## src/rtl/ground_pkg.sv

```systemverilog
// Shared definitions for the ground crumble sequencer: frame codes,
// per-tile state encoding and the state -> output decode helpers.
package ground_pkg;

  // Frame codes presented to the ground display / ROM-mux layer.
  localparam logic [1:0] FRAME_INTACT = 2'd0;
  localparam logic [1:0] FRAME_CRACK1 = 2'd1;
  localparam logic [1:0] FRAME_CRACK2 = 2'd2;
  localparam logic [1:0] FRAME_GONE   = 2'd3;

  // Per-tile animation state.
  typedef enum logic [2:0] {
    TILE_IDLE   = 3'd0,
    TILE_ARMED  = 3'd1,
    TILE_CRACK1 = 3'd2,
    TILE_CRACK2 = 3'd3,
    TILE_GONE   = 3'd4
  } tile_state_e;

  // Frame code shown while a tile sits in a given state.
  function automatic logic [1:0] frame_of(input tile_state_e s);
    logic [1:0] f;
    case (s)
      TILE_IDLE:   f = FRAME_INTACT;
      TILE_ARMED:  f = FRAME_INTACT;
      TILE_CRACK1: f = FRAME_CRACK1;
      TILE_CRACK2: f = FRAME_CRACK2;
      TILE_GONE:   f = FRAME_GONE;
      default:     f = FRAME_INTACT;
    endcase
    return f;
  endfunction

  // A tile stays collidable until it has fully crumbled.
  function automatic logic solid_of(input tile_state_e s);
    return (s != TILE_GONE);
  endfunction

endpackage

```

## src/rtl/ground_tile_fsm.sv

```systemverilog
// One breakable ground tile: IDLE -> ARMED -> CRACK1 -> CRACK2 -> GONE,
// advancing on the shared frame tick. All outputs are registered and are
// decoded from the next state so they change on the same edge as the state.
module ground_tile_fsm
  import ground_pkg::*;
(
  input  logic       clk,
  input  logic       rst_n,
  input  logic       touched,
  input  logic       tick,
  input  logic       restart,
  output logic [1:0] frame,
  output logic       solid,
  output logic       gone_pulse,
  output logic       is_gone
);

  tile_state_e state_q, state_d;
  logic [1:0]  frame_q, frame_d;
  logic        solid_q, solid_d;
  logic        gone_pulse_q, gone_pulse_d;
  logic        is_gone_q, is_gone_d;

  // Next-state logic; restart overrides both tick and touch.
  always_comb begin
    state_d = state_q;
    if (restart) begin
      state_d = TILE_IDLE;
    end else begin
      case (state_q)
        // A tick arriving with the first touch is not consumed: arm only.
        TILE_IDLE:   if (touched) state_d = TILE_ARMED;
        TILE_ARMED:  if (tick)    state_d = TILE_CRACK1;
        TILE_CRACK1: if (tick)    state_d = TILE_CRACK2;
        TILE_CRACK2: if (tick)    state_d = TILE_GONE;
        TILE_GONE:                state_d = TILE_GONE;
        default:                  state_d = TILE_IDLE;
      endcase
    end
  end

  // Output decode from the next state so outputs track state transitions.
  always_comb begin
    frame_d      = frame_of(state_d);
    solid_d      = solid_of(state_d);
    gone_pulse_d = (state_q == TILE_CRACK2) && (state_d == TILE_GONE);
    is_gone_d    = (state_d == TILE_GONE);
  end

  // State and output registers.
  always_ff @(posedge clk or negedge rst_n) begin
    if (!rst_n) begin
      state_q      <= TILE_IDLE;
      frame_q      <= FRAME_INTACT;
      solid_q      <= 1'b1;
      gone_pulse_q <= 1'b0;
      is_gone_q    <= 1'b0;
    end else begin
      state_q      <= state_d;
      frame_q      <= frame_d;
      solid_q      <= solid_d;
      gone_pulse_q <= gone_pulse_d;
      is_gone_q    <= is_gone_d;
    end
  end

  assign frame      = frame_q;
  assign solid      = solid_q;
  assign gone_pulse = gone_pulse_q;
  assign is_gone    = is_gone_q;

endmodule

```

## src/rtl/ground_crumble_ctrl.sv

```systemverilog
// Crumble animation scheduler for N breakable ground tiles: one shared,
// pausable frame-advance divider feeding one FSM per tile, plus the
// registered "every tile gone" flag.
module ground_crumble_ctrl
  import ground_pkg::*;
#(
  parameter int N_TILES     = 3,
  parameter int TICK_CYCLES = 6000000
) (
  input  logic                   clk,
  input  logic                   rst_n,
  input  logic [N_TILES-1:0]     bk_touched,
  input  logic                   restart,
  input  logic                   pause,
  output logic [2*N_TILES-1:0]   frame_sel,
  output logic [N_TILES-1:0]     solid,
  output logic [N_TILES-1:0]     gone_pulse,
  output logic                   all_gone
);

  localparam int              CNT_W    = $clog2(TICK_CYCLES);
  localparam logic [CNT_W-1:0] CNT_LAST = CNT_W'(TICK_CYCLES - 1);

  logic [CNT_W-1:0]   cnt_q, cnt_d;
  logic               tick;
  logic [N_TILES-1:0] tile_gone;
  logic               all_gone_q, all_gone_d;

  // Frame strobe: last divider count while not paused.
  always_comb begin
    tick = (cnt_q == CNT_LAST) && !pause;
  end

  // Divider next count: restart clears, pause holds, otherwise wrap at the end.
  always_comb begin
    cnt_d = cnt_q;
    if (restart) begin
      cnt_d = '0;
    end else if (!pause) begin
      if (cnt_q == CNT_LAST) cnt_d = '0;
      else                   cnt_d = cnt_q + CNT_W'(1);
    end
  end

  // Divider register.
  always_ff @(posedge clk or negedge rst_n) begin
    if (!rst_n) cnt_q <= '0;
    else        cnt_q <= cnt_d;
  end

  // One animation FSM per tile.
  for (genvar gi = 0; gi < N_TILES; gi++) begin : g_tile
    ground_tile_fsm u_tile (
      .clk        (clk),
      .rst_n      (rst_n),
      .touched    (bk_touched[gi]),
      .tick       (tick),
      .restart    (restart),
      .frame      (frame_sel[2*gi +: 2]),
      .solid      (solid[gi]),
      .gone_pulse (gone_pulse[gi]),
      .is_gone    (tile_gone[gi])
    );
  end

  // The per-tile gone flags are already registered, so this flag lags the
  // last tile entering GONE by one cycle; restart must clear it directly.
  always_comb begin
    all_gone_d = restart ? 1'b0 : (&tile_gone);
  end

  // all_gone register.
  always_ff @(posedge clk or negedge rst_n) begin
    if (!rst_n) all_gone_q <= 1'b0;
    else        all_gone_q <= all_gone_d;
  end

  assign all_gone = all_gone_q;

endmodule

```

## config.mk

```make
export PLATFORM = asap7
export DESIGN_NAME = ground_crumble_ctrl
export DESIGN_NICKNAME = d
export VERILOG_FILES = /design/src/rtl/ground_pkg.sv /design/src/rtl/ground_tile_fsm.sv /design/src/rtl/ground_crumble_ctrl.sv
export SDC_FILE = /design/constraint.sdc
export NUM_CORES = 1
export LEC_CHECK = 0
export BUFFER_PORTS_ARGS = -buffer_cell BUFx2_ASAP7_75t_R
export CORE_ASPECT_RATIO = 0.75
export CORE_MARGIN = 1
export CORE_UTILIZATION = 56
export CORNER = BC
export CTS_BUF_LIST = BUFx8_ASAP7_75t_R
export DETAILED_ROUTE_END_ITERATION = 8
export MAX_ROUTING_LAYER = M5
export PLACE_DENSITY = 0.78
export SLEW_MARGIN = 20
export SYNTH_ARGS = -nofsm -noshare
export SYNTH_HDL_FRONTEND = slang
export SYNTH_SLANG_ARGS = --single-unit
```

## constraint.sdc

```tcl
# times in ps, capacitances in fF
create_clock -name clk -period 240 [get_ports clk]
set_input_delay 24 -clock clk [delete_from_list [all_inputs] [get_ports clk]]
set_output_delay 24 -clock clk [all_outputs]
set_load 0.5 [all_outputs]
```

== Word-level counts from Yosys, hierarchy flattened ==
Index checks and enable logic that the tools add are counted.
W data, S select, Z words.

* Flip-flop bits (word level): 48
* Bits of input ports: 7
* Output and inout bits: 13
* Logic and storage cells: 78

* Add/subtract/negate cells: 1
* Equal/unequal tests: 26
* Muxes and demuxes: 25
* Reductions and logical operators: 9

{| class="wikitable"
|+ Operators by type and width
! kind !! number
|-
| $mux W23 || 3
|-
| $mux W3 || 15
|-
| $pmux W3 S5 || 3
|-
| $eq A3 B2 Y1 const B || 12
|-
| $add A23 B1 Y23 const B || 1
|-
| $eq A23 B23 Y1 const B || 1
|-
| $eq A3 B3 Y1 const B || 6
|-
| $pmux W2 S3 || 3
|-
| $eq A3 B1 Y1 const B || 3
|-
| $logic_not A3 Y1 || 3
|-
| $ne A3 B3 Y1 const B || 3
|-
| $logic_and A1 B1 Y1 || 4
|-
| $reduce_and A3 Y1 || 1
|-
| $ne A2 B2 Y1 const B || 1
|-
| $logic_not A1 Y1 || 1
|-
| $mux W1 || 1
|}

== Logic depth before layout (Yosys ltp) ==
Gate-level depths: netlist of the first run.

* Word-level depth: 7
* Gate-level depth with buffers: 7
* Gate-level depth less buffers: 5

== By module ==
From an unflattened synthesis of the first run, not the netlist that was laid out.

* Cell total of the unflattened synthesis: 232
* Area total of the unflattened synthesis: 34.409 µm²

{| class="wikitable"
|+ By module, submodules not included
! module !! times used !! cells each !! area each (µm²)
|-
| ground_crumble_ctrl || 1 || 124 || 19.100
|-
| ground_tile_fsm || 3 || 36 || 5.103
|}

== Worst setup path after synthesis of the first run ==
Ideal clock, no wire load.

* Path type: register to register
* Start: register cnt_q[0]
* End: register g_tile[2].u_tile.is_gone_q
* Setup time: 15.3 ps
* Data arrival time: 220.3 ps
* Path slack: 4.4 ps
* Cell stages (with the launch flop): 6
* Buffers on the path: 0
* Clock period less this slack: 235.6 ps
* Cells stage by stage: DFFASRHQNx1 OR5x1 OR5x1 OR4x2 OR4x1 AOI21x1

* Cells in the longest elaborated chain, start to end: 6

{| class="wikitable"
|+ Ends and longest elaborated chain
! what !! RTL line !! text
|-
| from (decl) || ground_crumble_ctrl.sv:24 || <nowiki>logic [CNT_W-1:0] cnt_q, cnt_d;</nowiki>
|-
| from (signal assigned) || ground_crumble_ctrl.sv:48 || <nowiki>else cnt_q <= cnt_d;</nowiki>
|-
| $eq A23 B23 Y1 (*) || ground_crumble_ctrl.sv:31 || <nowiki>tick = (cnt_q == CNT_LAST) && !pause;</nowiki>
|-
| $logic_and A1 B1 Y1 (*) || ground_crumble_ctrl.sv:31 ||
|-
| $mux W3, on equally long branches || ground_tile_fsm.sv:35, ground_tile_fsm.sv:33, ground_tile_fsm.sv:34 ||
|-
| $pmux W3 S5 (*) || ground_tile_fsm.sv:30 || <nowiki>case (state_q)</nowiki>
|-
| $mux W3 (*) || ground_tile_fsm.sv:27 || <nowiki>if (restart) begin</nowiki>
|-
| $eq A3 B3 Y1 (*) || ground_tile_fsm.sv:47 || <nowiki>is_gone_d = (state_d == TILE_GONE);</nowiki>
|-
| net g_tile[2].u_tile.is_gone_d || ground_tile_fsm.sv:22 || <nowiki>logic is_gone_q, is_gone_d;</nowiki>
|-
| to (signal assigned) || ground_tile_fsm.sv:63 || <nowiki>is_gone_q <= is_gone_d;</nowiki>
|-
| to (decl) || ground_tile_fsm.sv:22 ||
|}

Mark *: on every way through the listed nets, which the timed path passes. The rest lies on a longest branch.
A chain may end at the register's enable or synchronous reset.

== Worst setup path in the final report of the first run ==
* Start: register cnt_q[3]
* End: register g_tile[2].u_tile.is_gone_q

The elaborated chain is that of the path after synthesis.

==> flow_metrics.env, run 1 <==
export IMPL_ir_drop_mv=3.306
export IMPL_synthArstFlopShare=1.000
export IMPL_ant_nets=0
export IMPL_rsz0062_at_grt="no"
export IMPL_wl_um=655
export IMPL_first_pass_iters=4
export IMPL_final_nets=333
export IMPL_fmax_mhz=4394
export IMPL_yosysSeqAreaShare=0.4659
export IMPL_drt_iter0_markers=74
export IMPL_netSwitchingPower_uw=128.2
export IMPL_critPathArrivalTime_ps=251
export IMPL_maxSlewViolCount=0
export IMPL_path_class="flop to flop"
export IMPL_drc=0
export IMPL_drive_above_1_share=0.2569
export IMPL_num_rows=25
export IMPL_path_max_fanout=8
export IMPL_root_buffer="BUFx8"
export IMPL_violations="negative hold slack"
export IMPL_ff2ff_setup_slack_ps=12
export IMPL_status="finished with violations"
export IMPL_wl_per_cell_um=1.737
export IMPL_gp_congestion=0.6132
export IMPL_crit_chain="OR5x1, OR5x1, OR4x2, OR4x1, AOI21x1"
export IMPL_cap_violations=0
export IMPL_post_cts_repair_setup_buffers=0
export IMPL_start_util=0.5839
export IMPL_p_leak_nw=20.49
export IMPL_core_area_um2=62.69
export IMPL_cp_slowest_cell="DFFASRHQNx1"
export IMPL_avgSynthCellArea_um2=0.1414
export IMPL_syn_area_um2=36.61
export IMPL_finalCritPeriodShare=0.9483
export IMPL_max_stage_delay_ps=47
export IMPL_tritoncts="built"
export IMPL_clk_path_buf_depth=2
export IMPL_fin_ws_ps=12.41
export IMPL_grt_max_degree=32
export IMPL_clk_pin_slew_ps=14
export IMPL_fin_skew_ps=2.543
export IMPL_dieArea_um2=102.0
export IMPL_cts_hold_buf=0
export IMPL_clk_latency_ps=37
export IMPL_p_sw_frac=0.3021
export IMPL_cts_repair_resized=0
export IMPL_ys_ff_latch=45
export IMPL_period_needed_ps=227.6
export IMPL_slew_headroom=0.6531
export IMPL_end_kind="flop"
export IMPL_yosys_warnings=1
export IMPL_ys_flop_type="DFFASRHQNx1"
export IMPL_hp_class="primary input to asynchronous set/reset pin"
export IMPL_pwr_share_clk=0.508
export IMPL_preCtsSetupSlack_ps=14.99
export IMPL_overflow=0
export IMPL_reg2reg_from="cnt_q[3]"
export IMPL_whs_ps=-2.922
export IMPL_fp_dieW_um=11.34
export IMPL_setup_violations=0
export IMPL_r2r_end="g_tile[2].u_tile.is_gone"
export IMPL_route_detailed_vias_per_inst=6.873
export IMPL_port_buffers=19
export IMPL_seqPwrFrac=0.401
export IMPL_most_common_layout_cells="DFFASRHQNx1 (45), TIEHIx1 (45), INVx1 (38), BUFx2 (19), OR3x1 (17)"
export IMPL_syn_inst=259
export IMPL_routed_via_count=2591
export IMPL_post_dp_hpwl_um=484.7
export IMPL_worst_pin_slew_ps=111.0
export IMPL_first_global_vias=2318
export IMPL_cts_made_buffers=5
export IMPL_htree_levels=2
export IMPL_grt_pass1_wl_um=1063
export IMPL_die_h_um=9.002
export IMPL_cp_common_cell="OR5x1"
export IMPL_pin_count=20
export IMPL_diodes=0
export IMPL_combPwrFrac=0.091
export IMPL_tns_ps=0
export IMPL_areaGrowthSynthToFinish_pct=16.25
export IMPL_synth_cell_types=28
export IMPL_required_ps=264
export IMPL_power_density_nw_per_um2=9974
export IMPL_setup_worst_path_start_class="flop"
export IMPL_track_usage=0.1092
export IMPL_p_int_uw=296.3
export IMPL_clock_sinks=45
export IMPL_finalHoldViolations=2
export IMPL_reg2reg_depth=5
[area by class of cell]
type,count,area [um^2]
Inverter,38,1.662
Timing Repair Buffer,32,2.522
Fill cell,333,20.14
Tap cell,50,1.458
Sequential cell,45,17.06
Clock inverter,2,0.1604
Tie cell,45,1.968
Multi-Input combinational cell,159,16.68
Clock buffer,6,1.050
[cells by family (layout without fill, tap and decap cells)]
family	Yosys count	count (layout)	share of synthesized area
and+or+nand+nor	111	111	0.2887
buffers and inverters	54	78	0.07726
DFF	45	45	0.4659
AOI/OAI and AO/OA	37	37	0.1187
xor gates and xnor gates	11	11	0.04819
other	1	45	0.001195
[metal layers]
| metal | wire [um] | GRT usage |
|---|---|---|
| M2 | 245 | 0.2060 |
| M3 | 313 | 0.1580 |
| M4 | 76 | 0.02177 |
| M5 | 19 | 0.02652 |
| M6 | 0 | - |
| M7 | 0 | - |
[how the worst max path moves through the flow]
| stage | from | to | depth (start not counted) |
|---|---|---|---|
| after CTS | cnt_q[3] | g_tile[2].u_tile.is_gone | 5 |
| after detailed placement | cnt_q[3] | g_tile[2].u_tile.is_gone | 5 |
| after global placement | cnt_q[3] | g_tile[2].u_tile.is_gone | 5 |
| after global routing | cnt_q[3] | g_tile[2].u_tile.is_gone | 5 |
| final | cnt_q[3] | g_tile[2].u_tile.is_gone | 5 |
| after floorplan | cnt_q[0] | g_tile[2].u_tile.is_gone | 5 |
[metrics by stage]
stage | util | power [mW] | cells | cell area [um^2]
floorplan | - | 0.2001 | 303 | 38.53
global placement | 0.6595 | 0.2121 | 369 | 41.35
detailed placement | 0.6595 | 0.2126 | 369 | 41.35
CTS | 0.6788 | 0.4265 | 377 | 42.56
global route | 0.6788 | 0.4365 | 377 | 42.56
finish | 0.6788 | 0.4245 | 377 | 42.56
[cells in the mapped netlist, drive strengths merged, types with 7 or more instances]
cell / n / area [um^2]
AND2: 14 / 1.225
AND3: 13 / 1.137
AO21: 9 / 0.8019
BUF: 16 / 1.166
DFFASRHQN: 45 / 17.06
INV: 38 / 1.662
NAND2: 16 / 1.400
NOR2: 7 / 0.6124
OR2: 8 / 0.6998
OR3: 17 / 1.487
OR4: 16 / 1.648
OR5: 10 / 1.166
[power by group through the flow]
stage	Clock [mW]	Combinational [mW]	Sequential, mW
5_1_grt	0.225	0.0409	0.170
6_report	0.216	0.0386	0.170
2_1_floorplan	0	0.0261	0.174
4_1_cts	0.218	0.0384	0.170
3_3_place_gp	0	0.0379	0.174
3_5_place_dp	0	0.0383	0.174
[state kept, by name (all words and copies together) (netlist names)]
| register | count |
|---|---|
| g_tile.u_tile.is_gone | 3 |
| all_gone | 1 |
| g_tile.u_tile.gone_pulse | 3 |
| g_tile.u_tile.solid | 3 |
| g_tile.u_tile.frame | 6 |
| cnt_q | 23 |
| g_tile.u_tile.state_q | 6 |
[worst max-delay path: cells and delay by family, from the launching register on]
kind	cells	cell delay, ps
AND/OR/NAND/NOR	4	156
flip-flops	1	47
AO/OA/AOI/OAI	1	10
(Power assumes the default switching activity.)
==> inputs of run 2 (changes only) <==
--- a/config.mk
+++ b/config.mk
@@ -8,12 +8,12 @@
 export BUFFER_PORTS_ARGS = -buffer_cell BUFx2_ASAP7_75t_R
 export CORE_ASPECT_RATIO = 0.75
 export CORE_MARGIN = 1
-export CORE_UTILIZATION = 56
+export CORE_UTILIZATION = 45
 export CORNER = BC
 export CTS_BUF_LIST = BUFx8_ASAP7_75t_R
 export DETAILED_ROUTE_END_ITERATION = 8
 export MAX_ROUTING_LAYER = M5
-export PLACE_DENSITY = 0.78
+export PLACE_DENSITY = 0.65
 export SLEW_MARGIN = 20
 export SYNTH_ARGS = -nofsm -noshare
 export SYNTH_HDL_FRONTEND = slang
==> flow_metrics.env, run 2 (synthesized netlist as in run 1, its figures left out) <==
export IMPL_status="finished with violations"
export IMPL_violations="negative hold slack"
export IMPL_fp_dieW_um=12.42
export IMPL_clk_pin_slew_ps=14
export IMPL_cap_violations=0
export IMPL_power_density_nw_per_um2=9812
export IMPL_core_area_um2=78.38
export IMPL_grt_max_degree=30
export IMPL_first_pass_iters=3
export IMPL_critPathArrivalTime_ps=251
export IMPL_gp_congestion=0.6203
export IMPL_overflow=0
export IMPL_track_usage=0.09172
export IMPL_clk_latency_ps=37
export IMPL_path_max_fanout=8
export IMPL_p_leak_nw=20.28
export IMPL_fmax_mhz=4400
export IMPL_dieArea_um2=121.8
export IMPL_ant_nets=0
export IMPL_route_detailed_vias_per_inst=6.686
export IMPL_finalCritPeriodShare=0.9470
export IMPL_end_kind="flop"
export IMPL_setup_violations=0
export IMPL_first_global_vias=2314
export IMPL_reg2reg_from="cnt_q[3]"
export IMPL_largest_register="cnt_q"
export IMPL_die_h_um=9.811
export IMPL_wl_um=685
export IMPL_cts_hold_buf=0
export IMPL_diodes=0
export IMPL_whs_ps=-0.4271
export IMPL_pin_count=20
export IMPL_worst_pin_slew_ps=111.4
export IMPL_num_rows=28
export IMPL_most_common_layout_cells="DFFASRHQNx1 (45), TIEHIx1 (45), INVx1 (39), BUFx2 (19), OR3x1 (17)"
export IMPL_finalHoldViolations=1
export IMPL_routed_via_count=2554
export IMPL_fin_skew_ps=2.405
export IMPL_finalPower_uw=418.0
export IMPL_drt_iter0_markers=46
export IMPL_post_cts_repair_setup_buffers=0
export IMPL_m4WireLength_um=60
export IMPL_maxSlewViolCount=0
export IMPL_cts_repair_resized=0
export IMPL_wl_per_cell_um=1.793
export IMPL_ir_drop_mv=3.869
export IMPL_cp_startpoint="cnt_q[3]"
export IMPL_clk_path_buf_depth=2
export IMPL_drc=0
export IMPL_grt_pass1_wl_um=1112
export IMPL_fin_ws_ps=12.71
export IMPL_hp_class="primary input to asynchronous set/reset pin"
export IMPL_clock_sinks=45
export IMPL_cts_made_buffers=5
export IMPL_reg2reg_depth=5
export IMPL_final_nets=332
export IMPL_wl_m2_um=287
export IMPL_areaGrowthSynthToFinish_pct=16.37
export IMPL_port_buffers=19
export IMPL_setup_worst_path_start_class="flop"
export IMPL_htree_levels=2
export IMPL_largest_reg_flops=23
export IMPL_start_util=0.4671
export IMPL_drive_above_1_share=0.2515
export IMPL_period_needed_ps=227.3
export IMPL_tritoncts="built"
export IMPL_preCtsSetupSlack_ps=15.47
export IMPL_path_class="flop to flop"
export IMPL_slew_headroom=0.6520
export IMPL_required_ps=264
export IMPL_root_buffer="BUFx8"
export IMPL_post_dp_hpwl_um=499.3
export IMPL_tns_ps=0
export IMPL_dr_wl_m3_um=327
export IMPL_final_util=0.5435
export IMPL_rsz0062_at_grt="no"
-- run 2: final cells by class --
| type | instances | area (um^2) |
|---|---|---|
| fill | 393 | 35.78 |
| timing repair buffer | 31 | 2.435 |
| clock buffer | 6 | 1.050 |
| multi-input combinational | 159 | 16.68 |
| tap | 56 | 1.633 |
| clock inverter | 2 | 0.1166 |
| inverter | 38 | 1.662 |
| tie | 45 | 1.968 |
| sequential | 45 | 17.06 |
-- run 2: path summary, 6_finish.rpt --
check | end | slack, ps
setup / recovery | g_tile[2].u_tile.is_gone | 13
hold / removal | g_tile[0].u_tile.frame[0] | -0.4
max in group asynchronous | cnt_q[14] | 184
setup reg to reg | g_tile[2].u_tile.is_gone | 13
min in group clk | g_tile[1].u_tile.state_q[0] | 16
hold reg to reg | cnt_q[13] | 51
-- run 2: power by group --
| group | leakage, nW | internal, mW | switching [mW] | total [mW] |
|---|---|---|---|---|
| combinational | 14.7 | 0.0120 | 0.0268 | 0.0388 |
| clock | 0.978 | 0.116 | 0.0926 | 0.209 |
| sequential | 4.62 | 0.167 | 0.00379 | 0.170 |
-- run 2: through the flow --
step	area, um^2	instances
floorplan	38.53	303
global placement	41.44	374
detailed placement	41.44	374
CTS	42.60	382
global route	42.60	382
finish	42.60	382
-- run 2: per-layer routing --
layer / track usage / part of all wire / vias to the layer above
M5: 0.01392 / 0.016 / 0
M2: 0.1810 / 0.42 / 1420
M7: - / 0 / -
M1: - / - / 977
M4: 0.01870 / 0.088 / 15
M6: - / 0 / 0
M3: 0.1320 / 0.48 / 142
-- run 2: critical path: stages (launching register included) --
cell,delay (ps)
DFFASRHQNx1,47
OR5x1,42
OR5x1,37
OR4x2,42
OR4x1,33
AOI21x1,10
